**config.mk**
```make
export PLATFORM = asap7
export DESIGN_NAME = retire_store_buffer
export DESIGN_NICKNAME = d
export VERILOG_FILES = /design/src/rtl/retire_store_buffer_pkg.sv /design/src/rtl/retire_store_buffer_fwd.sv /design/src/rtl/retire_store_buffer.sv
export SDC_FILE = /design/constraint.sdc
export NUM_CORES = 2
export LEC_CHECK = 0
export BUFFER_PORTS_ARGS = -buffer_cell BUFx4_ASAP7_75t_R
export CAP_MARGIN = 20
export CORE_MARGIN = 1.5
export CORE_UTILIZATION = 55
export CORNER = TC
export CTS_CLUSTER_DIAMETER = 5
export DETAILED_ROUTE_END_ITERATION = 10
export PLACE_DENSITY = 0.74
export SKIP_LAST_GASP = 1
export SLEW_MARGIN = 20
export SYNTH_ARGS = -nofsm -noshare
export SYNTH_HDL_FRONTEND = slang
export SYNTH_SLANG_ARGS = --single-unit
```
**constraint.sdc**
```tcl
# times in ps, capacitances in fF
create_clock -name clock -period 2560 [get_ports clock]
set_input_delay 256 -clock clock [delete_from_list [all_inputs] [get_ports clock]]
set_output_delay 256 -clock clock [all_outputs]
set_load 1 [all_outputs]
```
**src/rtl/retire_store_buffer_pkg.sv**
```systemverilog
// retire_store_buffer_pkg: shared bus encodings, entry type and helpers for the retire store buffer.
// Rev 1.0
`default_nettype none

package retire_store_buffer_pkg;

  localparam int XLEN             = 32;
  localparam int SB_DEPTH_DEFAULT = 8;

  typedef enum logic [1:0] {
    BUS_NONE  = 2'h0,
    BUS_LOAD  = 2'h1,
    BUS_STORE = 2'h2
  } bus_command_t;

  typedef enum logic [1:0] {
    BYTE   = 2'h0,
    HALF   = 2'h1,
    WORD   = 2'h2,
    DOUBLE = 2'h3
  } mem_size_t;

  typedef struct packed {
    logic            valid;
    logic [XLEN-1:0] addr;
    logic [63:0]     data;
  } sb_entry_t;

  function automatic logic same_dword(input logic [XLEN-1:0] a, input logic [XLEN-1:0] b);
    return a[XLEN-1:3] == b[XLEN-1:3];
  endfunction

endpackage

`default_nettype wire

```
**src/rtl/retire_store_buffer_fwd.sv**
```systemverilog
// store_buffer_fwd: youngest-first dword match over buffered entries and the incoming store.
// Rev 1.0
`default_nettype none

module store_buffer_fwd
  import retire_store_buffer_pkg::*;
#(
  parameter  int SB_DEPTH = SB_DEPTH_DEFAULT,
  localparam int PW       = $clog2(SB_DEPTH)
) (
  input  sb_entry_t        entries [SB_DEPTH],
  input  logic [PW-1:0]    head,
  input  logic             store_en,
  input  logic [XLEN-1:0]  store_addr,
  input  logic [63:0]      store_data,
  input  logic [XLEN-1:0]  ld_addr,
  output logic             hit,
  output logic [63:0]      data
);

  logic [PW-1:0] idx;

  // Walk oldest to youngest so a later (younger) match overrides an earlier one.
  always_comb begin
    hit  = 1'b0;
    data = '0;
    idx  = '0;
    for (int i = 0; i < SB_DEPTH; i++) begin
      idx = head + PW'(i);
      if (entries[idx].valid && same_dword(entries[idx].addr, ld_addr)) begin
        hit  = 1'b1;
        data = entries[idx].data;
      end
    end
    if (store_en && same_dword(store_addr, ld_addr)) begin
      hit  = 1'b1;
      data = store_data;
    end
  end

endmodule

`default_nettype wire

```
**src/rtl/retire_store_buffer.sv**
```systemverilog
// retire_store_buffer: in-order committed-store FIFO that drains to data memory and forwards to loads.
// Rev 1.0
`default_nettype none

module retire_store_buffer
  import retire_store_buffer_pkg::*;
#(
  parameter  int SB_DEPTH        = SB_DEPTH_DEFAULT,
  parameter  bit OVERFLOW_ASSERT = 1'b1,
  localparam int PW              = $clog2(SB_DEPTH),
  localparam int CW              = PW + 1
) (
  input  logic             clock,
  input  logic             reset,
  input  logic             store_en,
  input  logic [XLEN-1:0]  store_addr,
  input  logic [63:0]      store_data,
  input  logic [3:0]       mem2proc_response,
  output bus_command_t     proc2Dmem_command,
  output logic [XLEN-1:0]  proc2Dmem_addr,
  output logic [63:0]      proc2Dmem_data,
  output mem_size_t        proc2Dmem_size,
  input  logic [XLEN-1:0]  ld_addr,
  output logic             ld_hit,
  output logic [63:0]      ld_data,
  output logic [CW-1:0]    sb_count,
  output logic             sb_empty,
  output logic             sb_almost_full,
  output logic             sb_overflow
);

  sb_entry_t     entries [SB_DEPTH];
  logic [CW-1:0] head, tail, count;
  logic [PW-1:0] head_idx, tail_idx, young_idx;
  logic          head_valid, full, pop, coalesce, push, drop;

  assign head_idx   = head[PW-1:0];
  assign tail_idx   = tail[PW-1:0];
  assign young_idx  = tail_idx - PW'(1);
  assign count      = tail - head;
  assign head_valid = (count != '0);
  assign full       = (count == CW'(SB_DEPTH));
  assign pop        = head_valid && (mem2proc_response != 4'h0);

  // Rewriting the head is harmless until memory accepts it; only an accepted head must stay intact.
  assign coalesce = store_en && head_valid
                 && same_dword(entries[young_idx].addr, store_addr)
                 && !((young_idx == head_idx) && pop);
  assign push     = store_en && !coalesce && (!full || pop);
  assign drop     = store_en && !coalesce && full && !pop;

  always_ff @(posedge clock or negedge reset) begin
    if (!reset) begin
      head        <= '0;
      tail        <= '0;
      sb_overflow <= 1'b0;
      for (int i = 0; i < SB_DEPTH; i++) entries[i] <= '0;
    end else begin
      if (pop) begin
        entries[head_idx].valid <= 1'b0;
        head                    <= head + CW'(1);
      end
      if (coalesce) entries[young_idx].data <= store_data;
      // When full, push and pop share a slot; the push is written last so it wins.
      if (push) begin
        entries[tail_idx] <= '{valid: 1'b1, addr: {store_addr[XLEN-1:3], 3'b000}, data: store_data};
        tail              <= tail + CW'(1);
      end
      if (drop) sb_overflow <= 1'b1;
    end
  end

  assign proc2Dmem_command = head_valid ? BUS_STORE : BUS_NONE;
  assign proc2Dmem_addr    = head_valid ? entries[head_idx].addr : '0;
  assign proc2Dmem_data    = head_valid ? entries[head_idx].data : '0;
  assign proc2Dmem_size    = DOUBLE;
  assign sb_count          = count;
  assign sb_empty          = !head_valid && !store_en;
  assign sb_almost_full    = (count >= CW'(SB_DEPTH - 1));

  store_buffer_fwd #(.SB_DEPTH(SB_DEPTH)) u_fwd (
    .entries    (entries),
    .head       (head_idx),
    .store_en   (store_en),
    .store_addr (store_addr),
    .store_data (store_data),
    .ld_addr    (ld_addr),
    .hit        (ld_hit),
    .data       (ld_data)
  );

  a_store_aligned: assert property (@(posedge clock) disable iff (!reset)
    store_en |-> (store_addr[2:0] == 3'b000));

  generate
    if (OVERFLOW_ASSERT) begin : g_overflow_check
      a_no_overflow: assert property (@(posedge clock) disable iff (!reset) !drop);
    end
  endgenerate

endmodule

`default_nettype wire

```
==> flow_metrics.py <==
metrics = {
    "die": {
        "die_w_um": 48.5,
        "start_util_pct": 55.5,
        "coreArea_um2": 2050,
        "rows": 167,
        "io_pins": 307,
        "dieArea_um2": 2350,
        "die_y_um": 48.5,
    },
    "critical_path": {
        "path_delay_family": "buffers and inverters",
        "path_cells": "BUFx3 -> BUFx3 -> BUFx6f -> NOR2x1 -> BUFx3 -> AO22x1 -> AO221x1 -> XNOR2x2 -> AND4x1 -> AND4x1 -> AND4x1 -> BUFx3 -> BUFx3 -> AO31x2 -> AO21x1 -> AO221x1 -> AO222x2 -> BUFx4",
        "worst_path_most_repeated_cell": "BUFx3",
        "critPathCaptureType": "primary output",
        "regToRegStartpoint": "head[1]",
        "arrival_ps": 1220,
        "cp_num_buf_inv": 7,
        "cp_slowest_stage_delay_ps": 113,
        "cp.required_ps": 2304,
        "r2r_end": "entries[24]",
        "crit_fanout": 124,
        "worst_setup_path_start_kind": "flop",
        "cp-startpoint": "head[0]",
        "crit_type": "flop to primary output",
        "r2r_slack_ps": 1105,
        "reg2regPathDepth": 18,
        "critPathSlowestCell": "BUFx3",
    },
    "sta": {
        "finalMaxSlewViolations": 74,
        "min_period_over_period_pct": 57.7,
        "setup_viol": 0,
        "fin_ws_ps": 1084,
        "fin_tns_setup_ps": 0,
        "rsz0062_at_grt": "no",
        "period_needed_ps": 1476,
        "tightest_slew_ps": 383,
        "hold_viol": 0,
        "slew-limit-headroom_pct": -19.7,
        "fmax_mhz": 678,
        "finClkSkew_ps": 16.9,
    },
    "layout": {
        "multiInputGateArea_um2": 746,
        "drive_above_1_share_pct": 33.7,
        "fillers": 10400,
        "finalInstanceArea_um2": 1250,
        "regArea_um2": 288,
        "nNetsFinal": 10100,
        "antenna_cells": 0,
        "syn_to_final_growth_pct": 10.0,
    },
    "synthesis": {
        "yosysSeqAreaShare_pct": 25.4,
        "postSynthCellCount": 9638,
        "synth_seq_cells": 761,
        "syn_area_um2": 1140,
        "ys_types": 51,
        "async_flop_share_pct": 100,
        "synth_common_cells": "AO21x1, NAND2x1, NOR2x1, BUFx2, DFFASRHQNx1",
        "synth_most_common_cell": "AO21x1",
        "yosysWarnings": 1,
        "yosys-top-cells-area": "DFFASRHQNx1, AO21x1, NAND2x1",
        "syn_avg_cell_area_um2": 0.118,
        "ys.flop_type": "DFFASRHQNx1",
        "yosys.area.top_type_share_pct": 25.4,
        "yosysTopAreaCell": "DFFASRHQNx1",
    },
    "worst_hold_path": {
        "worst_hold_startpoint": "sb_overflow",
        "hold-path-endpoint": "sb_overflow",
        "hold_path_depth": 1,
        "hold_class": "flop to flop",
    },
    "placement": {
        "postPlaceCellArea_um2": 1150,
        "dp_hpwl_mm": 22.1,
        "finalWeightedCongestion": 0.714,
        "post-place-ws_ps": 1179,
        "io_buffer_count": 294,
    },
    "clock_network": {
        "ctsResizeCount": 0,
        "clock-sinks": 761,
        "cts_tree": "done",
        "htree_levels": 4,
        "cts_max_path_buffers": 3,
        "cts_root_buffer": "BUFx16f",
        "cts_buffers": 150,
        "postCtsHoldBufs": 0,
        "postCtsSetupBuffers": 0,
        "clkTransAtPathRegs_ps": 12,
        "clkLatencyLatePin_ps": 120,
    },
    "drt": {
        "drt_pass1_iterations": 6,
        "route.detailed.drc": 0,
        "num_vias": 97500,
        "drt_iter0_drc": 2885,
        "routed_via_density": 9.27,
        "avgRoutedWirePerCell_um": 3.38,
        "ant_nets": 0,
        "drt-total-wl_mm": 35.5,
    },
    "status": {
        "status": "finished, violations left",
        "failed_checks": "slew limit",
    },
    "grt": {
        "m2_usage_pct": 37.0,
        "busiest_layer": "M2",
        "m4_usage_pct": 6.89,
        "grt_use_m3_pct": 34.8,
        "overflow": 0,
        "grt_pass1_vias": 83600,
        "grt_max_degree": 200,
        "grt_pass1_wl_mm": 50.6,
        "grt_usage_pct": 17.3,
    },
    "run": {
        "drv_cap": 0,
    },
}
-- cell usage in the layout, fill, tap and decap left out, types with 12 or more instances in the layout --
| cell type | instances |
|---|---|
| OR2x2 | 43 |
| INVx4 | 16 |
| AOI22x1 | 22 |
| AO221x1 | 153 |
| BUFx8 | 14 |
| INVx1 | 538 |
| OR4x1 | 27 |
| AO31x2 | 64 |
| NOR2x1 | 1022 |
| OA211x2 | 607 |
| AO21x1 | 1442 |
| TIEHIx1 | 763 |
| AO33x2 | 71 |
| AOI221x1 | 85 |
| AOI21x1 | 296 |
| NAND2x1 | 1022 |
| INVx3 | 15 |
| AND4x1 | 105 |
| AND2x2 | 665 |
| XNOR2x2 | 134 |
| OA21x2 | 728 |
| OR5x1 | 12 |
| AO222x2 | 66 |
| BUFx10 | 32 |
| BUFx4 | 293 |
| DFFASRHQNx1 | 761 |
| BUFx6f | 35 |
| XOR2x2 | 16 |
| AO22x1 | 72 |
| OR3x1 | 151 |
| OAI21x1 | 105 |
| BUFx3 | 85 |
| AO21x2 | 236 |
| AOI211x1 | 18 |
| OA22x2 | 13 |
| NOR3x1 | 18 |
| INVx5 | 13 |
| BUFx24 | 174 |
| AND3x1 | 46 |
-- logic make-up after synthesis --
| family | synth area share (%) |
|---|---|
| AO/OA/AOI/OAI | 38.9 |
| AND/OR/NAND/NOR | 24.6 |
| buffers and inverters | 9.01 |
| flip-flops | 25.4 |
| XOR/XNOR | 2.15 |
| adder cells (fa/ha/maj) | 0.0359 |
| other | 0.00770 |
-- state kept, by name, summed over array words and instances, names as in the netlist --
name / flops
tail: 4
head: 4
entries: 752
sb_overflow: 1
-- worst reg2reg max path: stages (launching register included) --
cell and delay (ps):
DFFASRHQNx1 87, BUFx3 87, INVx4 105, FAx1 56, FAx1 124, AND3x1 54, AND2x2 61, INVx3 49
OA211x2 59, AO21x1 26, OR5x1 46, OR5x1 72, NAND3x2 75, NOR3x2 123, AO21x2 126, BUFx3 117
BUFx3 106, NOR2x1 39, AO21x2 23
-- layer usage --
layer	wire length, µm	vias up
M1	-	33700
M2	10200	52900
M4	6400	1373
M7	51	-
M6	87	17
M3	16900	9450
M5	1950	78
-- metrics by stage --
| stage | util, % | hold slack (ps) | instances |
|---|---|---|---|
| 2_1_floorplan | - | 53.6 | 10400 |
| 3_3_place_gp | 56.1 | 60.9 | 10200 |
| 3_5_place_dp | 56.1 | 61.5 | 10200 |
| 4_1_cts | 60.5 | 62.3 | 10500 |
| 5_1_grt | 61.1 | 65.1 | 10500 |
| 6_report | 61.1 | 62.9 | 10500 |
-- final cells by class --
type | count | area share [%]
Tap cell | 418 | 0.975
Timing Repair Buffer | 453 | 4.52
Clock buffer | 202 | 6.01
Clock inverter | 78 | 1.16
Multi-Input combinational cell | 7298 | 59.7
Inverter | 544 | 1.92
Tie cell | 767 | 2.68
Sequential cell | 761 | 23.1
-- how the worst max path moves through the flow --
stage               slack, ps  depth (start not counted)     endpoint
global route             1073                         18  ld_data[39]
CTS                      1067                         17  ld_data[48]
floorplan                1625                         14  ld_data[43]
global placement         1185                         18   entries[2]
detailed placement       1179                         18  entries[24]
finish                   1084                         18  ld_data[39]
Power is not shown: default switching activity piles up to over one toggle a cycle in this logic, so the estimate is an artifact.
